`src/rtl/psram_pkg.sv`:
```
// Shared types and constants for the PSRAM port arbiter slice.
// Port indices, address width and arbiter FSM encoding.
package psram_pkg;

  localparam int PSRAM_ADDR_W = 22;

  localparam logic [1:0] PORT_CART = 2'd0;
  localparam logic [1:0] PORT_LOAD = 2'd1;
  localparam logic [1:0] PORT_DBG  = 2'd2;

  typedef enum logic [2:0] {
    IDLE,
    ISSUE,
    WAIT_START,
    WAIT_END,
    COMPLETE
  } psram_st_e;

endpackage

```
`src/rtl/psram_prio_rr_pick.sv`:
```
// Winner selection: cart port first unless its streak is spent,
// then round-robin between loader and debug ports.
module psram_prio_rr_pick
  import psram_pkg::*;
(
  input  logic [2:0] i_req,
  input  logic       i_streak_full,
  input  logic       i_rr_last,
  output logic [1:0] o_idx,
  output logic       o_valid
);

  logic w_low;

  assign w_low   = i_req[PORT_LOAD] | i_req[PORT_DBG];
  assign o_valid = |i_req;

  // i_rr_last: 0 = loader granted last, 1 = debug granted last
  always_comb begin
    o_idx = PORT_CART;
    if (i_req[PORT_CART] && !(i_streak_full && w_low))
      o_idx = PORT_CART;
    else if (i_req[PORT_LOAD] && i_req[PORT_DBG])
      o_idx = i_rr_last ? PORT_LOAD : PORT_DBG;
    else if (i_req[PORT_LOAD])
      o_idx = PORT_LOAD;
    else if (i_req[PORT_DBG])
      o_idx = PORT_DBG;
  end

endmodule

```
`src/rtl/psram_port_arbiter.sv`:
```
// Three-port arbiter in front of the PSRAM byte controller:
// one byte transaction at a time, with busy timeouts.
module psram_port_arbiter
  import psram_pkg::*;
#(
  parameter int ADDR_W        = PSRAM_ADDR_W,
  parameter int MAX_P0_STREAK = 4,
  parameter int TIMEOUT       = 64
) (
  input  logic                  clk,
  input  logic                  reset_n,
  input  logic [2:0]            p_req,
  input  logic [2:0]            p_we,
  input  logic [3*ADDR_W-1:0]   p_addr,
  input  logic [23:0]           p_wdata,
  output logic [2:0]            p_ack,
  output logic                  p_err,
  output logic [7:0]            p_rdata,
  output logic                  ds_read_req,
  output logic                  ds_write_req,
  output logic [ADDR_W-1:0]     ds_address,
  output logic [7:0]            ds_write_data,
  input  logic [7:0]            ds_read_data,
  input  logic                  ds_data_valid,
  input  logic                  ds_busy
);

  localparam int TW = $clog2(TIMEOUT);
  localparam int SW = $clog2(MAX_P0_STREAK + 1);
  localparam logic [TW-1:0] TMO_LAST   = TW'(TIMEOUT - 1);
  localparam logic [SW-1:0] STREAK_MAX = SW'(MAX_P0_STREAK);

  psram_st_e r_state, w_next;

  logic [1:0]        r_idx;
  logic              r_we;
  logic [ADDR_W-1:0] r_addr;
  logic [7:0]        r_wdata;
  logic [TW-1:0]     r_tmr;
  logic [SW-1:0]     r_streak;
  logic              r_rr_last;
  logic              r_seen;
  logic              r_err;
  logic              r_rd_req;
  logic              r_wr_req;
  logic [7:0]        r_rdata;

  logic [1:0] w_pick;
  logic       w_pick_vld;
  logic       w_low;
  logic       w_tmo;
  logic       w_streak_full;
  logic       w_grant;
  logic       w_issue;
  logic       w_tmr_clr;
  logic       w_seen_clr;
  logic       w_set_err;
  logic       w_capture;

  assign w_low         = p_req[PORT_LOAD] | p_req[PORT_DBG];
  assign w_tmo         = (r_tmr == TMO_LAST);
  assign w_streak_full = (r_streak == STREAK_MAX);
  assign w_capture     = (r_state == WAIT_END) && ds_data_valid;

  assign ds_read_req   = r_rd_req;
  assign ds_write_req  = r_wr_req;
  assign ds_address    = r_addr;
  assign ds_write_data = r_wdata;
  assign p_rdata       = r_rdata;

  psram_prio_rr_pick u_pick (
    .i_req         (p_req),
    .i_streak_full (w_streak_full),
    .i_rr_last     (r_rr_last),
    .o_idx         (w_pick),
    .o_valid       (w_pick_vld)
  );

  always_ff @(posedge clk or negedge reset_n) begin
    if (!reset_n) r_state <= IDLE;
    else          r_state <= w_next;
  end

  always_comb begin
    w_next     = r_state;
    w_grant    = 1'b0;
    w_issue    = 1'b0;
    w_tmr_clr  = 1'b0;
    w_seen_clr = 1'b0;
    w_set_err  = 1'b0;
    p_ack      = 3'b000;
    p_err      = 1'b0;
    unique case (r_state)
      IDLE: begin
        if (w_pick_vld) begin
          w_grant = 1'b1;
          w_next  = ISSUE;
        end
      end
      ISSUE: begin
        if (!ds_busy) begin
          w_issue   = 1'b1;
          w_tmr_clr = 1'b1;
          w_next    = WAIT_START;
        end
      end
      WAIT_START: begin
        if (ds_busy) begin
          w_tmr_clr  = 1'b1;
          w_seen_clr = 1'b1;
          w_next     = WAIT_END;
        end else if (w_tmo) begin
          w_set_err = 1'b1;
          w_next    = COMPLETE;
        end
      end
      WAIT_END: begin
        // a data_valid on the falling-busy cycle still counts
        if (!ds_busy) begin
          w_set_err = !r_we && !(r_seen || ds_data_valid);
          w_next    = COMPLETE;
        end else if (w_tmo) begin
          w_set_err = 1'b1;
          w_next    = COMPLETE;
        end
      end
      COMPLETE: begin
        p_ack  = 3'(3'b001 << r_idx);
        p_err  = r_err;
        w_next = IDLE;
      end
      default: w_next = IDLE;
    endcase
  end

  always_ff @(posedge clk or negedge reset_n) begin
    if (!reset_n) begin
      r_idx     <= '0;
      r_we      <= 1'b0;
      r_addr    <= '0;
      r_wdata   <= '0;
      r_tmr     <= '0;
      r_streak  <= '0;
      r_rr_last <= 1'b0;
      r_seen    <= 1'b0;
      r_err     <= 1'b0;
      r_rd_req  <= 1'b0;
      r_wr_req  <= 1'b0;
      r_rdata   <= '0;
    end else begin
      r_rd_req <= w_issue & ~r_we;
      r_wr_req <= w_issue & r_we;
      if (w_grant) begin
        r_idx   <= w_pick;
        r_we    <= p_we[w_pick];
        r_addr  <= p_addr[w_pick*ADDR_W +: ADDR_W];
        r_wdata <= p_wdata[w_pick*8 +: 8];
        if (w_pick == PORT_CART) begin
          if (!w_low)
            r_streak <= '0;
          else if (!w_streak_full)
            r_streak <= r_streak + 1'b1;
        end else begin
          r_streak  <= '0;
          r_rr_last <= (w_pick == PORT_DBG);
        end
      end
      if (w_tmr_clr)
        r_tmr <= '0;
      else if (r_state inside {WAIT_START, WAIT_END})
        r_tmr <= r_tmr + 1'b1;
      if (w_seen_clr)
        r_seen <= 1'b0;
      else if (w_capture)
        r_seen <= 1'b1;
      if (w_capture)
        r_rdata <= ds_read_data;
      if (w_set_err)
        r_err <= 1'b1;
      else if (r_state == COMPLETE)
        r_err <= 1'b0;
    end
  end

endmodule

```
`config.mk`:
```
export PLATFORM = ihp-sg13g2
export DESIGN_NAME = psram_port_arbiter
export DESIGN_NICKNAME = d
export VERILOG_FILES = /design/src/rtl/psram_pkg.sv /design/src/rtl/psram_prio_rr_pick.sv /design/src/rtl/psram_port_arbiter.sv
export SDC_FILE = /design/constraint.sdc
export NUM_CORES = 1
export LEC_CHECK = 0
export BUFFER_PORTS_ARGS = -buffer_cell sg13g2_buf_2
export CAP_MARGIN = 20
export CORE_MARGIN = 20
export CORE_UTILIZATION = 49
export CTS_CLUSTER_DIAMETER = 200
export DETAILED_ROUTE_END_ITERATION = 10
export PLACE_DENSITY = 0.82
export SLEW_MARGIN = 20
export SYNTH_ARGS = -nofsm -noshare
export SYNTH_HDL_FRONTEND = slang
export SYNTH_HIERARCHICAL = 1
export SYNTH_SLANG_ARGS = --single-unit
```
`constraint.sdc`:
```
create_clock -name clk -period 1.8 [get_ports clk]
set_clock_uncertainty 0.1 [all_clocks]
set_input_delay 0.09 -clock clk [delete_from_list [all_inputs] [get_ports clk]]
set_output_delay 0.09 -clock clk [all_outputs]
set_load 0.03 [all_outputs]
```
* After elaboration in Yosys (flattened, before gate mapping) *
Cells that the tools add are included.

storage, ports and cells
  bits of input ports = 108
  register bits after elaboration = 58
  word-level logic and storage cells = 89
  output and inout port bits = 44

cells by class
  add/subtract/negate cells = 2
  equal/unequal tests = 10
  multiply operators = 1
  reductions and logical operators = 19
  shift operators = 3
  $lt $le $gt $ge = 1
  muxes and demuxes = 35
  bitwise operators = 5

operators by type and width
  kind                                                count
  indexed part select 66 x 8 -> 22 bit                1
  2-to-1 mux 3 bit                                    9
  indexed part select 24 x 6 -> 8 bit                 1
  2-to-1 mux 1 bit                                    15
  2-to-1 mux 6 bit                                    2
  one-hot mux 3 bit (4 select lines)                  1
  2-to-1 mux 2 bit                                    5
  nonzero test 2 bit                                  4
  adder 6 x 1 -> 6 bit, second input constant         1
  == test 3 x 2 -> 1 bit, second input constant       2
  == test 3 bit, second input constant                2
  == test 6 bit, second input constant                1
  multiplier 2 x 4 -> 6 bit, second input constant    1
  AND reduction 2 bit                                 3
  logical AND 1 bit                                   5
  one-hot mux 1 bit (2 select lines)                  2
  adder 3 x 1 -> 3 bit, second input constant         1
  == test 3 x 1 -> 1 bit, second input constant       1
  zero test 1 bit                                     3
  zero test 3 bit                                     1
  < comparator 2 x 3 -> 1 bit, second input constant  1
  != test 3 bit, second input constant                1
  OR reduction 3 bit                                  1
  left shift 1 x 2 -> 3 bit, first input constant     1
  other kinds (9)                                     11

* Longest topological paths before layout *
Gate-level depths: netlist of run 1.

  depth after elaboration = 8
  depth in mapped cells = 9

* Hierarchy *
The synthesis of run 1 kept the hierarchy.

modules (own cells, without submodules)
  module              cells each  seq. area each (um2)  instances  area an instance (um2)
  psram_port_arbiter  304         2841.4                1          5456.5
  psram_prio_rr_pick  6           0.0                   1          63.5

* Worst setup path before layout of run 1 *
Ideal clock, no wire load.

  path type = flip-flop to flip-flop
  from = register r_streak[0]
  to = register r_addr[13], in the netlist ds_address[13]
  library setup time = 0.123 ns
  data required time = 1.577 ns
  arrival time = 1.110 ns
  clock period less this slack = 1.334 ns
  path buffers = 2
  slack = 0.466 ns
  stages on the path, launching flop included = 9
  cell sequence = dfrbpq_1 > nor3_1 > nand2b_1 > and3_1 > buf_2 > buf_2 > mux2_1 > a22oi_1 > o21ai_1

between the ends
  longest elaborated chain between the ends = 7

ends and longest elaborated chain
  element                               line                       text
  start, declared                       psram_port_arbiter.sv:40   logic [SW-1:0] r_streak;
  start signal, assigned                psram_port_arbiter.sv:162  r_streak <= r_streak + 1'b1;
  == test 3 bit                         psram_port_arbiter.sv:62   assign w_streak_full = (r_streak == STREAK_MAX);
  net w_streak_full                     psram_port_arbiter.sv:52   logic w_streak_full;
  logical AND 1 bit                     psram_prio_rr_pick.sv:21   if (i_req[PORT_CART] && !(i_streak_full && w_low))
  zero test 1 bit                       psram_prio_rr_pick.sv:21
  logical AND 1 bit                     psram_prio_rr_pick.sv:21
  2-to-1 mux 2 bit                      psram_prio_rr_pick.sv:21
  net w_pick[1]                         psram_port_arbiter.sv:48   logic [1:0] w_pick;
  multiplier 2 x 4 -> 6 bit             psram_port_arbiter.sv:156  r_addr <= p_addr[w_pick*ADDR_W +: ADDR_W];
  indexed part select 66 x 8 -> 22 bit  psram_port_arbiter.sv:156
  end signal, assigned                  psram_port_arbiter.sv:156
  end, declared                         psram_port_arbiter.sv:37   logic [ADDR_W-1:0] r_addr;

The timed path passes the listed nets, and every way through them passes these cells.
A chain may end at the register's enable or synchronous reset.

* Final worst setup path of run 1 *
  from = register r_streak[2]
  to = register r_wdata[7], in the netlist ds_write_data[7]

between the ends
  longest elaborated chain between the ends = 6

ends and longest elaborated chain
  element                              line                       text
  == test 3 bit                        psram_port_arbiter.sv:62
  net w_streak_full                    psram_port_arbiter.sv:52
  logical AND 1 bit                    psram_prio_rr_pick.sv:21
  zero test 1 bit                      psram_prio_rr_pick.sv:21
  logical AND 1 bit                    psram_prio_rr_pick.sv:21
  2-to-1 mux 2 bit                     psram_prio_rr_pick.sv:21
  net w_pick[0]                        psram_port_arbiter.sv:48
  indexed part select 24 x 6 -> 8 bit  psram_port_arbiter.sv:157  r_wdata <= p_wdata[w_pick*8 +: 8];
  end signal, assigned                 psram_port_arbiter.sv:157
  end, declared                        psram_port_arbiter.sv:38   logic [7:0] r_wdata;

The timed path passes the listed nets, and every way through them passes these cells.

==> results.py, run 1 <==
metrics = {
    "run_status": {
        "outcome": "finished, violations left",
        "violations": "max-fanout violations",
    },
    "run": {
        "maxCapViolations": 0,
    },
    "logic_synthesis": {
        "syn_nets": 418,
        "ys_ff_latch": 58,
        "synth_compound_area_share_pct": 16.7,
        "netlist.top_cell.by_area": "dfrbpq_1",
        "synth_comb_area_leader": "compound AO/OA/AOI/OAI gates",
        "synth.cell_area_sq_um": 5520,
        "synth-xor-area-share_pct": 0,
        "netlist_instances": 310,
        "yosysTopAreaCellShare_pct": 51.5,
        "yosysMostFrequentCell": "dfrbpq_1",
        "synth-warning-count": 4,
        "yosysUniqueCellTypes": 28,
        "ys_top_cells_by_count": "dfrbpq_1 (58), o21ai_1 (41), mux2_1 (39), nand2_1 (39), a22oi_1 (33)",
        "yosys_most_used_dff": "dfrbpq_1",
        "muxShareOfSynthArea_pct": 12.8,
        "syn_avg_cell_area_sq_um": 17.8,
        "synth_area_leaders": "dfrbpq_1 (51%), mux2_1 (13%), o21ai_1 (6.7%), a22oi_1 (6.5%), nand2_1 (5.1%)",
        "seq_area_frac_synth_pct": 51.5,
        "synthSimpleGateAreaFrac_pct": 13.3,
    },
    "power_and_ir_drop": {
        "clock_power_share_pct": 17.2,
        "p_seq_share_pct": 44.8,
        "p_sw_mw": 2.04,
        "total_power_mw": 6.17,
        "combPwrFrac_pct": 37.9,
        "switching_share_pct": 33.0,
        "p_leak_nw": 231,
        "p_int_mw": 4.14,
        "p_per_area_nw_per_um2": 710,
        "ir_drop_uv": 7470,
    },
    "clock_tree": {
        "max-clock-path-buffers": 2,
        "htreeDepth": 4,
        "numCtsBuffers": 17,
        "clk_pin_slew_worst_paths_ns": 0.03,
        "clock_sinks": 58,
        "postCtsSetupBuffers": 0,
        "cts-root-buf": "buf_4",
        "clk_latency_ns": 0.32,
        "cts_tree": "built",
    },
    "timing": {
        "slew_headroom_pct": 87.5,
        "period_share_pct": 98.5,
        "setup_violations": 0,
        "finalMaxSlewViolations": 0,
        "max_freq_mhz": 564,
        "worstMarginPinSlew_ns": 0.314,
        "period_minus_slack_ns": 1.77,
        "rsz0062_at_grt": "true",
        "hold_viol": 0,
        "drv_fanout": 1,
    },
    "detailed_routing": {
        "vias": 3762,
        "ant_nets": 0,
        "wl_metal2_um": 9350,
        "dr.pass1.iters": 4,
        "wl_metal4_um": 2230,
        "wl_per_cell_um": 33.8,
        "via_per_inst": 6.52,
        "drt-initial-drc-count": 379,
        "remaining_drc_errors": 0,
        "wirelength_um": 19500,
        "wl_metal3_um": 7950,
    },
    "floorplan": {
        "die_y_um": 146,
        "fp-row-count": 27,
        "floorplan.die.width_um": 146,
        "io_pins": 152,
        "tap_cells": 0,
        "dieArea_sq_um": 21400,
        "core_sq_um": 10800,
        "start_util_pct": 51.2,
    },
    "setup_path": {
        "end_kind": "flip-flop",
        "required_ns": 1.88,
        "start_kind": "flip-flop",
        "slowest_delay_ns": 0.21,
        "cp.arrival_ns": 1.85,
        "crit_slowest_cell": "dfrbpq_1",
        "path_cells": "inv_1 > nor3_1 > nand2b_1 > and3_1 > inv_2 > nor2_2 > buf_2 > a22oi_1 > o21ai_1",
        "path_class": "reg2reg",
        "cp_max_fo": 8,
    },
    "cells_and_area": {
        "area_delta_synth_final_pct": 57.4,
        "drive_above_1_share_pct": 31.5,
        "fin_util_pct": 80.7,
        "nNetsFinal": 681,
        "diodes": 0,
    },
    "global_routing": {
        "grt_start_max_net_pins": 17,
        "antenna_found_initial": 0,
        "grt_pass1_vias": 3787,
        "grt_usage_pct": 12.3,
        "grt_pass1_wl_um": 28700,
        "grt-ovfl-total": 0,
    },
    "placement": {
        "globalplace.congestion": 0.620,
        "io_buffers": 151,
        "post-dp-hpwl_um": 11100,
    },
    "worst_hold_path": {
        "hp-class": "in2reg",
    },
}
-- worst max-delay path: cells and delay by family (launching register included) --
family,cells,cell delay [ns]
DFF,1,0.21
buffers and inverters,3,0.38
AOI/OAI and AO/OA,2,0.26
and+or+nand+nor,4,0.67
-- per-stage QoR --
| step | hold WS, ns | std cells | setup WS (ns) | TNS (ns) | area [sq um] |
|---|---|---|---|---|---|
| 3_5_place_dp | 0.176 | 475 | 0.223 | 0 | 6970 |
| 3_3_place_gp | 0.170 | 475 | 0.313 | 0 | 6970 |
| 2_1_floorplan | 0.0870 | 310 | 0.466 | 0 | 5520 |
| 4_1_cts | 0.00126 | 577 | 0.198 | 0 | 8690 |
| 5_1_grt | 0.00778 | 577 | -0.0223 | -0.0305 | 8690 |
| 6_report | 0.0160 | 577 | 0.0272 | 0 | 8690 |
-- logic make-up after synthesis --
logic type             Yosys count
muxes                           39
and+or+nand+nor                 85
buffers and inverters           34
AOI/OAI and AO/OA               94
DFF                             58
-- placed cells by master, fill, tap and decap left out, drive strengths merged, types with 16 or more instances in the layout --
| cell | Yosys | routed |
|---|---|---|
| a21oi | 17 | 17 |
| a22oi | 33 | 33 |
| buf | 24 | 206 |
| dfrbpq | 58 | 58 |
| dlygate4sd3 | 0 | 79 |
| inv | 10 | 16 |
| mux2 | 39 | 39 |
| nand2 | 39 | 39 |
| o21ai | 41 | 41 |
-- metal layers --
metal   part of all wire (%)  GRT usage (%)  vias up
Metal4                    11           2.72        0
Metal1                     -              -     1692
Metal3                    41           17.2      260
Metal2                    48           31.6     1810
Metal5                     0              0        -
-- final timing paths --
| path | from | endpoint | slack [ns] | cells after the start |
|---|---|---|---|---|
| hold reg to reg | ds_address[0] | ds_address[0] | 0.18 | 2 |
| setup / recovery | r_streak[2] | ds_write_data[7] | 0.03 | 9 |
| setup reg to reg | r_streak[2] | ds_write_data[7] | 0.03 | 9 |
| max in group asynchronous | reset_n | r_tmr[0] | 0.84 | 4 |
| hold / removal | p_addr[46] | ds_address[2] | 0.02 | 4 |
| min in group asynchronous | reset_n | ds_address[3] | 0.25 | 2 |
-- power by group through the flow --
| stage | registers [mW] | logic, mW | clock network (mW) |
|---|---|---|---|
| after floorplan | 3.08 | 1.01 | 0 |
| after CTS | 2.73 | 2.16 | 1.06 |
| after detailed placement | 2.74 | 2.04 | 0 |
| final | 2.77 | 2.34 | 1.06 |
| after global placement | 2.73 | 1.98 | 0 |
| after global routing | 2.80 | 2.49 | 1.12 |
-- flip-flops by register name (all words and copies together) (netlist names) --
register       cells
ds_address        22
ds_write_data      8
p_rdata            8
r_tmr              6
r_state            3
r_streak           3
r_idx              2
ds_read_req        1
ds_write_req       1
r_err              1
r_rr_last          1
r_seen             1
r_we               1
-- final cells by class --
cell class,count,area (sq um)
Sequential cell,58,2840
Timing Repair Buffer,268,3000
Multi-Input combinational cell,218,2370
Clock buffer,17,392
Fill cell,352,2080
Inverter,10,58.1
Clock inverter,6,32.7
-- what timing repair did --
item / CTS / global route
gates resized for setup: 0 / 4
hold endpoints to repair: 47 / 0
setup endpoints to repair: 0 / 25
hold buffers: 79 / 0
No activity file was read; power rests on OpenSTA's default activity.
==> run 2, diff against run 1 <==
- GPL_TIMING_DRIVEN: unset -> 0
==> results.py, run 2 (synthesized netlist as in run 1, its figures left out) <==
metrics = {
    "power_and_ir_drop": {
        "combPwrFrac_pct": 39.7,
        "p_per_area_nw_per_um2": 720,
        "p_sw_mw": 2.18,
        "p_seq_share_pct": 43.5,
        "p_leak_nw": 222,
        "ir_drop_uv": 9080,
        "total_power_mw": 6.39,
        "switching_share_pct": 34.1,
        "clock_power_share_pct": 16.7,
        "p_int_mw": 4.21,
    },
    "global_routing": {
        "grt-ovfl-total": 0,
        "antenna_found_initial": 0,
        "grt_pass1_vias": 3941,
        "grt_pass1_wl_um": 30000,
        "grt_start_max_net_pins": 17,
        "grt_usage_pct": 12.9,
    },
    "timing": {
        "setup_violations": 0,
        "tns_ns": 0,
        "drv_fanout": 1,
        "max_freq_mhz": 556,
        "period_share_pct": 100,
        "holdWs_ns": 0.0107,
        "period_minus_slack_ns": 1.80,
        "hold_viol": 0,
        "worstMarginPinSlew_ns": 0.269,
        "finalMaxSlewViolations": 0,
        "slew_headroom_pct": 89.3,
    },
    "detailed_routing": {
        "wl_per_cell_um": 36.8,
        "drt-initial-drc-count": 542,
        "wl_metal3_um": 8780,
        "wl_metal4_um": 3090,
        "dr.pass1.iters": 5,
        "ant_nets": 0,
        "highest_layer": "Metal5",
        "wirelength_um": 21900,
        "wl_metal2_um": 9890,
        "vias": 4032,
        "remaining_drc_errors": 0,
        "via_per_inst": 6.79,
    },
    "clock_tree": {
        "postCtsSetupBuffers": 0,
        "numCtsBuffers": 17,
        "clk_pin_slew_worst_paths_ns": 0.03,
        "htreeDepth": 4,
        "cts-root-buf": "buf_4",
        "max-clock-path-buffers": 2,
        "cts_tree": "built",
        "clock_sinks": 58,
        "clk_latency_ns": 0.33,
    },
    "setup_path": {
        "required_ns": 1.88,
        "cp.buffers_inverters": 3,
        "start_kind": "flip-flop",
        "crit_slowest_cell": "dfrbpq_1",
        "cp_max_fo": 8,
        "path_cells": "nor3_2 > nand2b_1 > and3_1 > inv_2 > nor2_2 > buf_1 > buf_2 > a22oi_1 > o21ai_1",
        "path_delay_family": "simple AND/OR/NAND/NOR gates",
        "end_kind": "flip-flop",
        "cp.arrival_ns": 1.88,
        "path_class": "reg2reg",
        "slowest_delay_ns": 0.24,
    },
    "cells_and_area": {
        "diodes": 0,
        "area_delta_synth_final_pct": 60.7,
        "largest_reg_flops": 22,
        "drive_above_1_share_pct": 32.8,
        "nNetsFinal": 698,
        "layout_commonest_cell": "buf_2",
        "final_cell_mix": "buf_2 (163), dlygate4sd3_1 (80), dfrbpq_1 (58), o21ai_1 (41)",
        "final_cells": 594,
    },
    "run_status": {
        "outcome": "finished, violations left",
        "violations": "max-fanout violations",
    },
    "run": {
        "maxCapViolations": 0,
    },
    "floorplan": {
        "die_y_um": 146,
        "dieArea_sq_um": 21400,
        "start_util_pct": 51.2,
        "core_sq_um": 10800,
        "floorplan.die.width_um": 146,
        "tap_cells": 0,
        "io_pins": 152,
        "fp-row-count": 27,
    },
    "placement": {
        "globalplace.congestion": 0.615,
        "io_buffers": 151,
        "dp.cells": 491,
        "post-dp-hpwl_um": 11900,
    },
    "worst_hold_path": {
        "hp-class": "in2async",
    },
}
[run 2: cell types whose count changed in the layout (fill, tap and decap cells not counted), sizes merged]
cell	change
buf	+16
dlygate4sd3	+1
[run 2: cell type report]
| type | count | area [sq um] |
|---|---|---|
| buffer | 24 | 256 |
| sequential | 58 | 2840 |
| clock buffer | 17 | 392 |
| inverter | 10 | 58.1 |
| clock inverter | 6 | 32.7 |
| fill | 340 | 1910 |
| multi-input combinational | 218 | 2380 |
| timing repair buffer | 261 | 2920 |
[run 2: path summary, 6_finish.rpt]
kind	startpoint	endpoint	slack (ns)	depth (start not counted)
min reg2reg	ds_write_data[6]	ds_write_data[6]	0.19	2
max reg2reg	r_streak[0]	ds_write_data[2]	0.0008	9
min in group clk	p_wdata[1]	ds_write_data[1]	0.04	4
max	r_streak[0]	ds_write_data[2]	0.0008	9
max in group asynchronous	reset_n	r_streak[1]	1.27	3
min	reset_n	p_rdata[7]	0.01	2
[run 2: through the flow]
stage                     worst slack (ns)  util [%]  instance area [sq um]
after detailed placement            0.0592      66.0                   7110
after floorplan                      0.466         -                   5520
after global routing               -0.0649      82.3                   8870
final                             0.000772      82.3                   8870
after global placement               0.276      63.9                   6890
after CTS                          0.00271      82.0                   8840
[run 2: metal layers]
| metal | up-vias | global-route usage, % |
|---|---|---|
| Metal2 | 1929 | 31.7 |
| Metal5 | - | 0 |
| Metal1 | 1734 | - |
| Metal3 | 359 | 18.8 |
| Metal4 | 10 | 3.32 |
[run 2: power by group through the flow]
stage	clock network [mW]	registers [mW]	logic, mW
after floorplan	0	3.08	1.01
after global placement	0	2.73	2.00
after detailed placement	0	2.73	2.16
after CTS	1.06	2.73	2.28
after global routing	1.13	2.81	2.68
final	1.07	2.78	2.54
[run 2: timing repair]
item,in CTS,in global routing
setup endpoints to repair,1,26
hold buffers,80,0
hold endpoints to repair,45,0
resized for setup,1,10
==> run 3, diff against run 2 <==
- PLACE_DENSITY: 0.82 -> unset
- PLACE_DENSITY_LB_ADDON: unset -> 0.15
==> results.py, run 3 (synthesized netlist as in run 1, its figures left out) <==
metrics = {
    "detailed_routing": {
        "drt-initial-drc-count": 410,
        "ant_nets": 0,
        "via_per_inst": 6.51,
        "vias": 3986,
        "wirelength_um": 20600,
        "remaining_drc_errors": 0,
        "dr.pass1.iters": 5,
        "wl_per_cell_um": 33.7,
    },
    "clock_tree": {
        "cts_tree": "built",
        "clk_latency_ns": 0.33,
        "numCtsBuffers": 17,
        "max-clock-path-buffers": 2,
        "cts-root-buf": "buf_4",
        "clk_pin_slew_worst_paths_ns": 0.03,
        "htreeDepth": 4,
        "clock_sinks": 58,
    },
    "cells_and_area": {
        "drive_above_1_share_pct": 32.2,
        "final_cell_mix": "buf_2 (163), dlygate4sd3_1 (97), dfrbpq_1 (56), o21ai_1 (41)",
        "fin_util_pct": 84.9,
        "final_cells": 612,
        "nNetsFinal": 716,
        "diodes": 0,
        "largest_reg_flops": 22,
        "area_delta_synth_final_pct": 65.8,
        "layout_commonest_cell": "buf_2",
    },
    "placement": {
        "place_ws_ns": 0.109,
        "globalplace.congestion": 0.611,
        "dp.cells": 491,
        "io_buffers": 151,
        "post-dp-hpwl_um": 11700,
    },
    "run_status": {
        "outcome": "finished, violations left",
        "violations": "max-fanout violations",
    },
    "timing": {
        "drv_fanout": 1,
        "max_freq_mhz": 573,
        "finalMaxSlewViolations": 0,
        "worstMarginPinSlew_ns": 0.270,
        "hold_viol": 0,
        "setup_ws_ns": 0.0553,
        "setup_violations": 0,
        "slew_headroom_pct": 89.2,
        "period_share_pct": 96.9,
        "period_minus_slack_ns": 1.74,
    },
    "floorplan": {
        "dieArea_sq_um": 21400,
        "core_sq_um": 10800,
        "fp-row-count": 27,
        "floorplan.die.width_um": 146,
        "die_y_um": 146,
        "io_pins": 152,
        "start_util_pct": 51.2,
        "tap_cells": 0,
    },
    "setup_path": {
        "r2r_start": "r_streak[2]",
        "path_class": "reg2reg",
        "cp.arrival_ns": 1.85,
        "end_kind": "flip-flop",
        "start_kind": "flip-flop",
        "crit_slowest_cell": "dlygate4sd3_1",
        "slowest_delay_ns": 0.39,
        "required_ns": 1.90,
        "crit_start": "r_streak[2]",
        "cp_max_fo": 8,
        "path_cells": "inv_1 > nor3_2 > nand2b_1 > and3_1 > buf_4 > mux2_1 > dlygate4sd3_1 > a221oi_1 > a21oi_1",
    },
    "global_routing": {
        "grt_pass1_vias": 3838,
        "grt_usage_pct": 13.0,
        "grt_pass1_wl_um": 29800,
        "antenna_found_initial": 0,
        "grt_start_max_net_pins": 17,
        "grt-ovfl-total": 0,
    },
    "power_and_ir_drop": {
        "ir_drop_uv": 9650,
        "p_per_area_nw_per_um2": 690,
        "p_leak_nw": 207,
    },
    "worst_hold_path": {
        "hold_start": "p_wdata[5]",
        "hp-class": "in2reg",
    },
    "run": {
        "maxCapViolations": 0,
    },
}
run 3: cell count changes in the layout (fill, tap and decap cells not counted), sizes merged:
cell         delta
dlygate4sd3    +17
buf             +1
run 3: path summary, 6_finish.rpt:
kind,slack [ns],to,depth (start not counted)
setup / recovery,0.06,r_we,9
hold / removal,0.01,ds_write_data[5],4
setup reg to reg,0.06,r_we,9
hold reg to reg,0.18,ds_address[11],2
max in group asynchronous,0.95,ds_address[5],5
min in group asynchronous,0.12,p_rdata[7],3
run 3: routing by layer:
metal	up-vias	global-route usage (%)	routed length [um]
Metal1	1770	-	-
Metal2	1872	35.2	10000
Metal3	344	16.5	7700
Metal4	0	3.15	2890
Metal5	-	0	0
run 3: cell type report:
type,instances,area (sq um)
plain buffers,24,265
clock buffers,17,392
clock inverters,6,32.7
fillers,341,1620
inverters,10,58.1
multi-input cells,218,2380
flip-flops and latches,58,2840
repair buffers,279,3190
run 3: worst max-delay path, delay by kind of cell (launching register included):
| family | cells | cell delay (ns) |
|---|---|---|
| buf+inv | 3 | 0.56 |
| simple gates | 3 | 0.30 |
| compound gates | 2 | 0.27 |
| flops | 1 | 0.20 |
| mux | 1 | 0.17 |
run 3: repair_timing:
action / in CTS / in global routing
hold buffers: 98 / 0
setup buffers: 0 / 1
endpoints found under the hold margin: 45 / 0
gates resized for setup: 0 / 12
endpoints found under the setup margin: 0 / 28
run 3: power by group:
group / switching [mW] / internal (mW)
clock network: 0.388 / 0.678
logic: 1.46 / 1.05
registers: 0.216 / 2.53
total: 2.06 / 4.26
run 3: stage by stage:
stage                     hold slack, ns  power, mW   TNS [ns]  cell area (sq um)
after floorplan                   0.0870       4.09          0               5520
after global placement             0.171       4.74          0               6890
after detailed placement           0.175       4.88          0               7110
after CTS                        0.00125       6.11          0               9130
after global routing             0.00756       6.56  -0.000448               9150
final                            0.00956       6.32          0               9150
